**src/rtl/cpu_types_pkg.sv**
```systemverilog
// Shared CPU control types: pipeline sequencer state and register-index width.
package cpu_types_pkg;

  typedef enum logic [1:0] {
    RUN    = 2'd0,
    DRAIN  = 2'd1,
    HALTED = 2'd2
  } state_t;

  typedef logic [4:0] regbits_t;

endpackage

```
**src/rtl/pipeline_ctrl_hazard_detect.sv**
```systemverilog
// Load-use hazard compare between the load in ID/EX and the sources in IF/ID.
module hazard_detect
  import cpu_types_pkg::*;
(
  input  logic     idex_dREN,
  input  regbits_t idex_wsel,
  input  regbits_t ifid_rs,
  input  regbits_t ifid_rt,
  output logic     load_use
);

  // A load targeting $zero never produces a value anyone waits for.
  assign load_use = idex_dREN && (idex_wsel != '0) &&
                    ((idex_wsel == ifid_rs) || (idex_wsel == ifid_rt));

endmodule

```
**src/rtl/pipeline_ctrl.sv**
```systemverilog
// Stall/flush sequencer for the five-stage core: latch enables, bubble inserts,
// dcache request gating, halt drain and a saturating stall-cycle counter.
module pipeline_ctrl
  import cpu_types_pkg::*;
#(
  parameter int CNT_W = 16
) (
  input  logic             CLK,
  input  logic             nRST,
  input  logic             ihit,
  input  logic             dhit,
  input  logic             mem_dREN,
  input  logic             mem_dWEN,
  input  logic             mem_halt,
  input  logic             mem_redirect,
  input  logic             idex_dREN,
  input  regbits_t         idex_wsel,
  input  regbits_t         ifid_rs,
  input  regbits_t         ifid_rt,
  output logic             pc_en,
  output logic             ifid_en,
  output logic             idex_en,
  output logic             exmem_en,
  output logic             memwb_en,
  output logic             ifid_flush,
  output logic             idex_flush,
  output logic             exmem_flush,
  output logic             memwb_flush,
  output logic             dmem_ren,
  output logic             dmem_wen,
  output logic             halt,
  output logic [CNT_W-1:0] stall_cnt
);

  state_t state, next_state;
  logic   load_use;
  logic   dwait;

  hazard_detect u_hazard (
    .idex_dREN (idex_dREN),
    .idex_wsel (idex_wsel),
    .ifid_rs   (ifid_rs),
    .ifid_rt   (ifid_rt),
    .load_use  (load_use)
  );

  assign dwait = (mem_dREN || mem_dWEN) && !dhit;

  always_ff @(posedge CLK or negedge nRST) begin
    if (!nRST) begin
      state     <= RUN;
      stall_cnt <= '0;
    end else begin
      state <= next_state;
      if (!pc_en && (state != HALTED) && (stall_cnt != {CNT_W{1'b1}}))
        stall_cnt <= stall_cnt + CNT_W'(1);
    end
  end

  always_comb begin
    next_state  = state;
    pc_en       = 1'b1;
    ifid_en     = 1'b1;
    idex_en     = 1'b1;
    exmem_en    = 1'b1;
    memwb_en    = 1'b1;
    ifid_flush  = 1'b0;
    idex_flush  = 1'b0;
    exmem_flush = 1'b0;
    memwb_flush = 1'b0;
    case (state)
      RUN: begin
        if (dwait) begin
          pc_en       = 1'b0;
          ifid_en     = 1'b0;
          idex_en     = 1'b0;
          exmem_en    = 1'b0;
          memwb_en    = 1'b0;
          memwb_flush = 1'b1;
        end else if (mem_halt) begin
          pc_en       = 1'b0;
          ifid_flush  = 1'b1;
          idex_flush  = 1'b1;
          exmem_flush = 1'b1;
          next_state  = DRAIN;
        end else if (mem_redirect) begin
          ifid_flush  = 1'b1;
          idex_flush  = 1'b1;
          exmem_flush = 1'b1;
        end else if (load_use) begin
          pc_en      = 1'b0;
          ifid_en    = 1'b0;
          idex_flush = 1'b1;
        end else if (!ihit) begin
          pc_en      = 1'b0;
          ifid_flush = 1'b1;
        end
      end
      DRAIN: begin
        pc_en       = 1'b0;
        ifid_en     = 1'b0;
        idex_en     = 1'b0;
        exmem_en    = 1'b0;
        memwb_en    = 1'b0;
        memwb_flush = 1'b1;
        next_state  = HALTED;
      end
      default: begin
        pc_en    = 1'b0;
        ifid_en  = 1'b0;
        idex_en  = 1'b0;
        exmem_en = 1'b0;
        memwb_en = 1'b0;
        if (state != HALTED) next_state = RUN;
      end
    endcase
    // Hold every latch still while reset is asserted.
    if (!nRST) begin
      pc_en       = 1'b0;
      ifid_en     = 1'b0;
      idex_en     = 1'b0;
      exmem_en    = 1'b0;
      memwb_en    = 1'b0;
      ifid_flush  = 1'b0;
      idex_flush  = 1'b0;
      exmem_flush = 1'b0;
      memwb_flush = 1'b0;
    end
  end

  assign dmem_ren = mem_dREN && (state == RUN) && nRST;
  assign dmem_wen = mem_dWEN && (state == RUN) && nRST;
  assign halt     = (state == HALTED);

endmodule

```
**config.mk**
```make
export PLATFORM = ihp-sg13g2
export DESIGN_NAME = pipeline_ctrl
export DESIGN_NICKNAME = d
export VERILOG_FILES = /design/src/rtl/cpu_types_pkg.sv /design/src/rtl/pipeline_ctrl_hazard_detect.sv /design/src/rtl/pipeline_ctrl.sv
export SDC_FILE = /design/constraint.sdc
export NUM_CORES = 1
export LEC_CHECK = 0
export ABC_AREA = 1
export ABC_CLOCK_PERIOD_IN_PS = 4200
export BUFFER_PORTS_ARGS = -buffer_cell sg13g2_buf_2
export CORE_UTILIZATION = 45
export CTS_BUF_LIST = sg13g2_buf_4
export CTS_CLUSTER_DIAMETER = 30
export DETAILED_ROUTE_END_ITERATION = 16
export GPL_ROUTABILITY_DRIVEN = 0
export HOLD_SLACK_MARGIN = 0.02
export PLACE_DENSITY = 0.73
export SLEW_MARGIN = 20
export SYNTH_ARGS = -nofsm -noshare
export SYNTH_HDL_FRONTEND = slang
export SYNTH_SLANG_ARGS = --single-unit
```
**constraint.sdc**
```tcl
create_clock -name CLK -period 4.2 [get_ports CLK]
set_clock_uncertainty 0.2 [all_clocks]
set_input_delay 0.84 -clock CLK [delete_from_list [all_inputs] [get_ports CLK]]
set_output_delay 0.84 -clock CLK [all_outputs]
set_load 0.005 [all_outputs]
```
Yosys cells after proc, flatten, opt, wreduce, memory -nomap -nowiden
Index checks and enable logic that the tools add are counted. Widths: inputs -> output; s select.

Word-level logic and storage cells: 69. Output and inout port bits: 28. Input port bits: 24. Flip-flop bits (word level): 18.

Reductions and logical operators: 17. Equal/unequal tests: 8. Add/sub/neg operators: 1. Mux-type cells: 41.

Operator list (number): $mux 1 (36); $add 16x1->16 const B (1); $ne 16x16->1 const B (1); $eq 5x5->1 (2); $logic_and 1x1->1 (9); $mux 2 (3); $ne 2x2->1 const B (3); $reduce_bool 5->1 (1); $pmux 2 s2 (1); $reduce_and 3->1 (1); $reduce_bool 3->1 (1); $eq 2x1->1 const B (1); $eq 2x2->1 const B (1); $logic_not 1->1 (2); $logic_not 2->1 (1); $logic_or 1x1->1 (2); $pmux 1 s2 (1).

Longest topological paths before layout
Gate-level depths: netlist of run 1.

Depth after elaboration: 12. Gate-level depth with buffers: 13. Mapped depth without buffers: 12.

Modules after synthesis
A second synthesis of run 1 with hierarchy kept.

Cells, all modules: 171. Area, all modules: 2240.8 um^2.

By module, submodules not included: pipeline_ctrl (area an instance 1955.9 um^2, times used 1, cells each 141); hazard_detect (area an instance 284.9 um^2, times used 1, cells each 30).

Worst setup path after synthesis of run 1
Ideal clock, no wire load.

Kind: input to output. Start: in nRST. End: out pc_en. Stages on the path: 8. Path slack: 1.730 ns. Path buffers: 0. Data required time: 3.160 ns. Arrival: 1.430 ns. Cells stage by stage: inv_1 nor3_1 inv_1 nor2_1 inv_1 nor2_1 nand2_1 inv_1.

Word-level cells in the longest chain between the ends: 1.

Ends and longest elaborated chain: start: declaration (line pipeline_ctrl.sv:9) `input logic nRST,`; $mux 1 (line pipeline_ctrl.sv:118) `if (!nRST) begin`; end: declaration (line pipeline_ctrl.sv:20) `output logic pc_en,`.

No other way between the ends.

Worst setup path after layout of run 1
Same ends and word-level chain as after synthesis.

==> results.ini, run 1 <==
[clock_tree]
clkLatencyLatePin_ns=0.19
numCtsBuffers=5
cts_setup_buffers=0
cts-hold-fix-buffers=0
cts_root_buf=buf_4
cts.sinks=18
cts_max_path_buffers=2
cts_tree=done
h-tree-depth=2
cts_resized=0
clkTransAtPathRegs_ns=0.04

[flow_run]
maxCapViolCount=0

[timing]
setup_viol=0
maxClockFrequency_mhz=368
timing_hold_violations_final=0
worst_pin_slew_ns=0.338
post-route-min-period_ns=2.72
slew_violations=0
post-route-period-util_pct=64.7
slew_headroom_pct=86.5
whs_ns=0.111
timing.setup.tns_ns=0
drv_fanout=0
fin_ws_ns=1.48
rsz0062_at_grt=false

[grt]
grt_pass1_vias=1224
grt_pass1_wl_mm=7.39
grt_usage_pct=6.11
grt_overflow=0
grt_start_max_net_pins=9
antenna_found_initial=0

[power_and_ir_drop]
power_density_mw_per_mm2=193
cellLeakagePower_nw=136
power_w=0.000544
max-vdd-ir-drop_uv=2100

[worst_setup_path]
crit_arrival_ns=1.68
cp-end-kind=primary output
worstPathRequired_ns=3.16
start_kind=input pin
path_max_fanout=5
path_class=input pin to primary output

[place]
pre_cts_slack_ns=1.47
dpl.hpwl_mm=3.78
port_buffers=51

[synthesis]
synth_area_leaders=dfrbpq_1 39%, nand2_1 10%, xnor2_1 8.3%, nand3_1 7.9%, nand2_2 5.7%
synth_fp_nets=192
seq_area_frac_synth_pct=38.6
synth_compound_area_share_pct=3.02
synthMuxAreaShare_pct=0
synth-simple-area-share_pct=36.4
synth_cells=168
synth_xor_area_share_pct=14.0
netlist_area_mm2=0.00228
synth_seq_cells=18
yosys.area.top_type=dfrbpq_1
yosysUniqueCellTypes=21
synth.avg_cell_area_um2=13.6
netlist.area_leader.share_pct=38.6
ys_warn_count=1
synth_comb_area_leader=simple AND/OR/NAND/NOR gates

[layout]
final_layout_size_suffix_gt1_share_pct=31.6
layout_commonest_cell=buf_2
diodes=0
nets=252
mostFrequentLayoutCells=51 x buf_2, 33 x nand2_1, 22 x inv_1
syn_to_final_growth_pct=23.2

[die]
die_x_um=106
core_mm2=0.00480
initial_core_util_pct=47.6
dieHeight_um=106
ios=52
die_area_mm2=0.0113
taps=0
std_cell_rows=18

[routing]
wl_metal3_mm=2.18
wl_metal2_mm=2.24
dr.pass1.iters=4
routed_wl_mm=4.53
via_per_inst=4.89
metal4_length_um=112
wl_per_cell_um=19.9
drc=0
vias=1116
antenna_left=0
dr.first_iter.drc_count=58

[worst_hold_path]
hp-class=flop to flop

[outcome]
status=complete, no violations

==> path summary, 6_finish.rpt <==
| path | end | slack [ns] | from | cells after the start |
|---|---|---|---|---|
| worst max-delay path | pc_en | 1.48 | nRST | 10 |
| worst min-delay path | stall_cnt[15] | 0.11 | stall_cnt[15] | 2 |
| worst max register to register | stall_cnt[8] | 1.88 | stall_cnt[0] | 12 |
| worst min register to register | stall_cnt[15] | 0.11 | stall_cnt[15] | 2 |
| max in group asynchronous | stall_cnt[4] | 2.66 | nRST | 3 |
| min in group asynchronous | stall_cnt[12] | 0.85 | nRST | 2 |
==> synth_stat cells (all sizes together) <==
cell type and count:
a21oi 4, and2 2, buf 6, dfrbpq 18, inv 20, nand2 45, nand2b 3, nand3 20
nand4 2, nor2 12, nor2b 1, nor3 8, nor4 2, o21ai 3, xnor2 13, xor2 9
==> per-layer routing <==
metal   part of all wire (%)  vias to the layer above  track usage [%]
Metal1                     -                      660                -
Metal5                     0                        -                0
Metal2                    49                      438             14.3
Metal4                   2.5                        0            0.174
Metal3                    48                       18             10.5
==> layout make-up <==
type / instances / area [µm²]
clock buffers: 5 / 72.6
clock inverters: 2 / 10.9
fillers: 286 / 1990
inverters: 20 / 109
multi-input cells: 124 / 1220
flip-flops and latches: 18 / 882
repair buffers: 59 / 521
==> cell families after synthesis <==
group	Yosys count
xor+xnor	22
buf+inv	26
simple gates	95
compound gates	7
flops	18
==> sequential cells by signal (all words and copies together), names as in the netlist <==
signal and count:
stall_cnt 16, state 2
==> metrics by stage <==
stage          instance area (µm²)  cells  utilization, %
2_1_floorplan                 2280    168               -
3_3_place_gp                  2730    221            56.9
3_5_place_dp                  2730    221            56.9
4_1_cts                       2810    228            58.6
5_1_grt                       2810    228            58.6
6_report                      2810    228            58.6
==> where the power goes <==
| group | internal, W | switching [W] | total, W |
|---|---|---|---|
| Sequential | 0.000272 | 0.0000252 | 0.000297 |
| Clock | 0.0000451 | 0.0000400 | 0.0000852 |
| Combinational | 0.0000744 | 0.0000876 | 0.000162 |
==> worst max-delay path: stages <==
cell	delay (ns)
buf_2	0.06
inv_1	0.04
nor3_1	0.09
inv_1	0.07
nor2_1	0.16
inv_1	0.10
nor2_1	0.12
nand2_1	0.10
inv_1	0.04
buf_2	0.07
(Power assumes the default switching activity.)
==> run 2: changes to the inputs <==
ABC_CLOCK_PERIOD_IN_PS = 2400   (was 4200)
PLACE_DENSITY = 0.76   (was 0.73)
clock period = 2.4 ns   (was 4.2 ns; I/O delays follow)
==> run 2 against run 1 <==
Against the previous run:
- critical endpoint unchanged
- die area is the same
- sequential power is 75% higher
- cell count is 0.44% lower
- wire length fell by 4.2%
- register-to-register slack got worse by 1.5 ns
- largest power group unchanged
==> results.ini, run 2 (synthesis results as in run 1) <==
[routing]
antenna_left=0
drc=0
via_per_inst=4.89
vias=1110
routed_wl_mm=4.33
dr.pass1.iters=4
dr.first_iter.drc_count=69
wl_per_cell_um=19.1

[die]
ios=52
die_x_um=106
dieHeight_um=106
core_mm2=0.00480
taps=0
initial_core_util_pct=47.6
die_area_mm2=0.0113
std_cell_rows=18

[clock_tree]
cts_setup_buffers=0
clkTransAtPathRegs_ns=0.04
cts-hold-fix-buffers=0
cts_resized=0
cts_max_path_buffers=2
cts.sinks=18
clkLatencyLatePin_ns=0.18
cts_tree=done
cts_root_buf=buf_4
h-tree-depth=2
numCtsBuffers=5

[layout]
top_register=stall_cnt
fillers=292
reg.largest.list=stall_cnt: 16 flops, state: 2 flops
diodes=0
mostFrequentLayoutCells=52 x buf_2, 33 x nand2_1, 22 x inv_1
largest_reg_flops=16
final_layout_size_suffix_gt1_share_pct=32.2
syn_to_final_growth_pct=23.0
layout_commonest_cell=buf_2
nets=251

[timing]
rsz0062_at_grt=false
whs_ns=0.103
timing_hold_violations_final=0
slew_violations=0
timing.setup.tns_ns=0
setup_viol=0
slew_headroom_pct=90.0
maxClockFrequency_mhz=487
post-route-period-util_pct=85.6
drv_fanout=0
worst_pin_slew_ns=0.250
post-route-min-period_ns=2.05

[flow_run]
maxCapViolCount=0

[place]
port_buffers=51
dpl.hpwl_mm=3.72

[worst_hold_path]
hp-class=flop to flop

[grt]
grt_usage_pct=5.80
grt_use_metal2_pct=14.2
grt_start_max_net_pins=9
grtUsagemetal3_pct=9.56
use_metal4_pct=0
antenna_found_initial=0
grt_overflow=0
grt_pass1_wl_mm=7.06
grt.busiest_layer=Metal2
grt_pass1_vias=1169

[power_and_ir_drop]
cellLeakagePower_nw=134
power_density_mw_per_mm2=336
max-vdd-ir-drop_uv=1720

[worst_setup_path]
crit_arrival_ns=1.37
path_class=input pin to primary output
path_max_fanout=6
start_kind=input pin
cp-end-kind=primary output
worstPathRequired_ns=1.72

[outcome]
status=complete, no violations

-- run 2: changes by cell type in the layout (fill, tap and decap cells not counted) --
cell and delta:
buf_1 -2, buf_2 +1
-- run 2: per-layer routing --
| layer | wire length (µm) | up-vias | share of wire, % |
|---|---|---|---|
| Metal1 | - | 658 | - |
| Metal2 | 2280 | 440 | 53 |
| Metal3 | 2000 | 12 | 46 |
| Metal4 | 56 | 0 | 1.3 |
| Metal5 | 0 | - | 0 |
-- run 2: report_power, final --
group	internal, W	switching (W)	total, W
logic	0.000129	0.000151	0.000281
clock network	0.0000788	0.0000641	0.000143
registers	0.000476	0.0000433	0.000519
total	0.000684	0.000259	0.000943
-- run 2: final timing paths --
check / start / endpoint / slack [ns] / cells past startpoint
max: nRST / pc_en / 0.35 / 10
min: stall_cnt[15] / stall_cnt[15] / 0.10 / 2
max reg2reg: stall_cnt[0] / stall_cnt[13] / 0.38 / 11
min reg2reg: stall_cnt[15] / stall_cnt[15] / 0.10 / 2
max in group asynchronous: nRST / stall_cnt[4] / 1.43 / 2
min in group asynchronous: nRST / stall_cnt[12] / 0.30 / 1
-- run 2: final cells by class --
type                    instances  area, µm²  area share [%]
multi-input cells             124       1220            43.4
repair buffers                 58        515            18.3
clock inverters                 2       10.9           0.388
inverters                      20        109            3.88
flip-flops and latches         18        882            31.4
clock buffers                   5       72.6            2.58
-- run 2: critical path, stage by stage --
cell	delay (ns)
buf_2	0.09
inv_1	0.06
nor3_1	0.11
inv_1	0.08
nor2_1	0.15
inv_1	0.09
nor2_1	0.11
nand2_1	0.09
inv_1	0.04
buf_2	0.07
-- run 2: stage by stage --
stage               worst slack [ns]  cells  power [W]  utilization, %  cell area (µm²)
floorplan                      0.650    168   0.000704               -             2280
CTS                            0.333    227   0.000957            58.5             2810
finish                         0.346    227   0.000943            58.5             2810
global route                   0.176    227    0.00101            58.5             2810
detailed placement             0.333    220   0.000811            56.8             2730
global placement               0.350    220   0.000805            56.8             2730
==> run 3: changes to the inputs <==
PLACE_DENSITY = 0.82   (was 0.76)
==> run 3 against run 2 <==
Against the previous run:
- wire length rose by 8.4%
- clock power rose by 5%
- final area did not move
- largest cell class unchanged
- register-to-register slack improved by 0.06 ns
- largest power group unchanged
- count of clock-buffer cells in the layout did not move
- power rose by 1.9%
- non-clock buffer count did not move
- first-iteration DRC count rose by 45%
- utilization did not move
- flip-flop and latch count did not move
==> results.ini, run 3 (synthesis results as in run 1) <==
[timing]
slew_violations=0
setup_viol=0
post-route-period-util_pct=87.6
timing.setup.tns_ns=0
maxClockFrequency_mhz=475
drv_fanout=0
post-route-min-period_ns=2.10
worst_pin_slew_ns=0.253
slew_headroom_pct=89.9
rsz0062_at_grt=false
timing_hold_violations_final=0

[die]
initial_core_util_pct=47.6
ios=52
core_mm2=0.00480
die_x_um=106
taps=0
die_area_mm2=0.0113
std_cell_rows=18
dieHeight_um=106

[place]
port_buffers=51
dpl.hpwl_mm=3.85

[clock_tree]
cts_setup_buffers=0
clkLatencyLatePin_ns=0.19
cts_root_buf=buf_4
clkTransAtPathRegs_ns=0.04
cts_max_path_buffers=2
numCtsBuffers=5
cts_resized=0
cts_tree=done
cts-hold-fix-buffers=0
h-tree-depth=2
cts.sinks=18

[layout]
mostFrequentLayoutCells=52 x buf_2, 33 x nand2_1, 22 x inv_1
post-route-util_pct=58.5
final-seq-area_um2=882
largest_reg_flops=16
syn_to_final_growth_pct=23.0
diodes=0
nets=251
top_register=stall_cnt
final_layout_size_suffix_gt1_share_pct=32.2
fillers=265
layout_commonest_cell=buf_2
multi_input_comb_area_mm2=0.00122
reg.largest.list=stall_cnt: 16 flops, state: 2 flops

[grt]
grt_pass1_wl_mm=7.69
antenna_found_initial=0
grt_usage_pct=6.38
grt_overflow=0
grt_start_max_net_pins=9
grt_pass1_vias=1216

[worst_setup_path]
reg2regPathDepth=11
slowest_stage=nor2_1
cp-end-kind=primary output
path_max_fanout=8
crit_arrival_ns=1.42
path_class=input pin to primary output
critical_path.most_common_cell=inv_1
crit_chain=buf_2, inv_1, nor3_1, inv_1, nor2_1, inv_1, nor2_1, nand2_1, inv_1, buf_2
worstPathRequired_ns=1.72
max_stage_delay_ns=0.19
start_kind=input pin

[power_and_ir_drop]
max-vdd-ir-drop_uv=1790
power_density_mw_per_mm2=342
cellLeakagePower_nw=140

[routing]
top_layer_used=Metal4
dr.first_iter.drc_count=100
metal4_length_um=53
via_per_inst=5.21
dr.pass1.iters=4
antenna_left=0
vias=1182
routed_wl_mm=4.70
wl_metal3_mm=2.09
drc=0
wl_metal2_mm=2.56
wl_per_cell_um=20.7

[outcome]
status=complete, no violations

[worst_hold_path]
whs_path_depth=2
hp-class=flop to flop

[flow_run]
maxCapViolCount=0

run 3: critical path, delay by kind of cell:
family	cells	cell delay, ns
and+or+nand+nor	4	0.48
buffers and inverters	6	0.46
run 3: metal layers:
| layer | global-route usage (%) | vias up |
|---|---|---|
| Metal5 | 0 | - |
| Metal1 | - | 661 |
| Metal2 | 16.1 | 502 |
| Metal3 | 10.1 | 19 |
| Metal4 | 0 | 0 |
run 3: worst paths after layout:
path,startpoint,to,slack (ns)
min in group asynchronous,nRST,stall_cnt[7],0.34
max,nRST,pc_en,0.30
max reg2reg,stall_cnt[0],stall_cnt[4],0.44
max in group asynchronous,nRST,stall_cnt[11],1.39
min reg2reg,stall_cnt[15],stall_cnt[15],0.12
min,stall_cnt[15],stall_cnt[15],0.12
run 3: per-stage QoR:
step	setup slack, ns	cell area, µm²	instances	power (W)	hold slack, ns
3_3_place_gp	0.330	2730	220	0.000808	0.102
3_5_place_dp	0.278	2730	220	0.000816	0.103
4_1_cts	0.268	2810	227	0.000968	0.114
6_report	0.297	2810	227	0.000961	0.116
2_1_floorplan	0.650	2280	168	0.000704	0.0810
5_1_grt	0.130	2810	227	0.00102	0.138
run 3: layout make-up:
type	count	area share (%)
Inverter	20	3.88
Sequential cell	18	31.4
Clock inverter	2	0.388
Timing Repair Buffer	58	18.3
Clock buffer	5	2.58
Multi-Input combinational cell	124	43.4
run 3: power by group:
part | internal, W | switching, W
clock network | 0.0000790 | 0.0000709
registers | 0.000475 | 0.0000485
logic | 0.000130 | 0.000157
total | 0.000684 | 0.000277
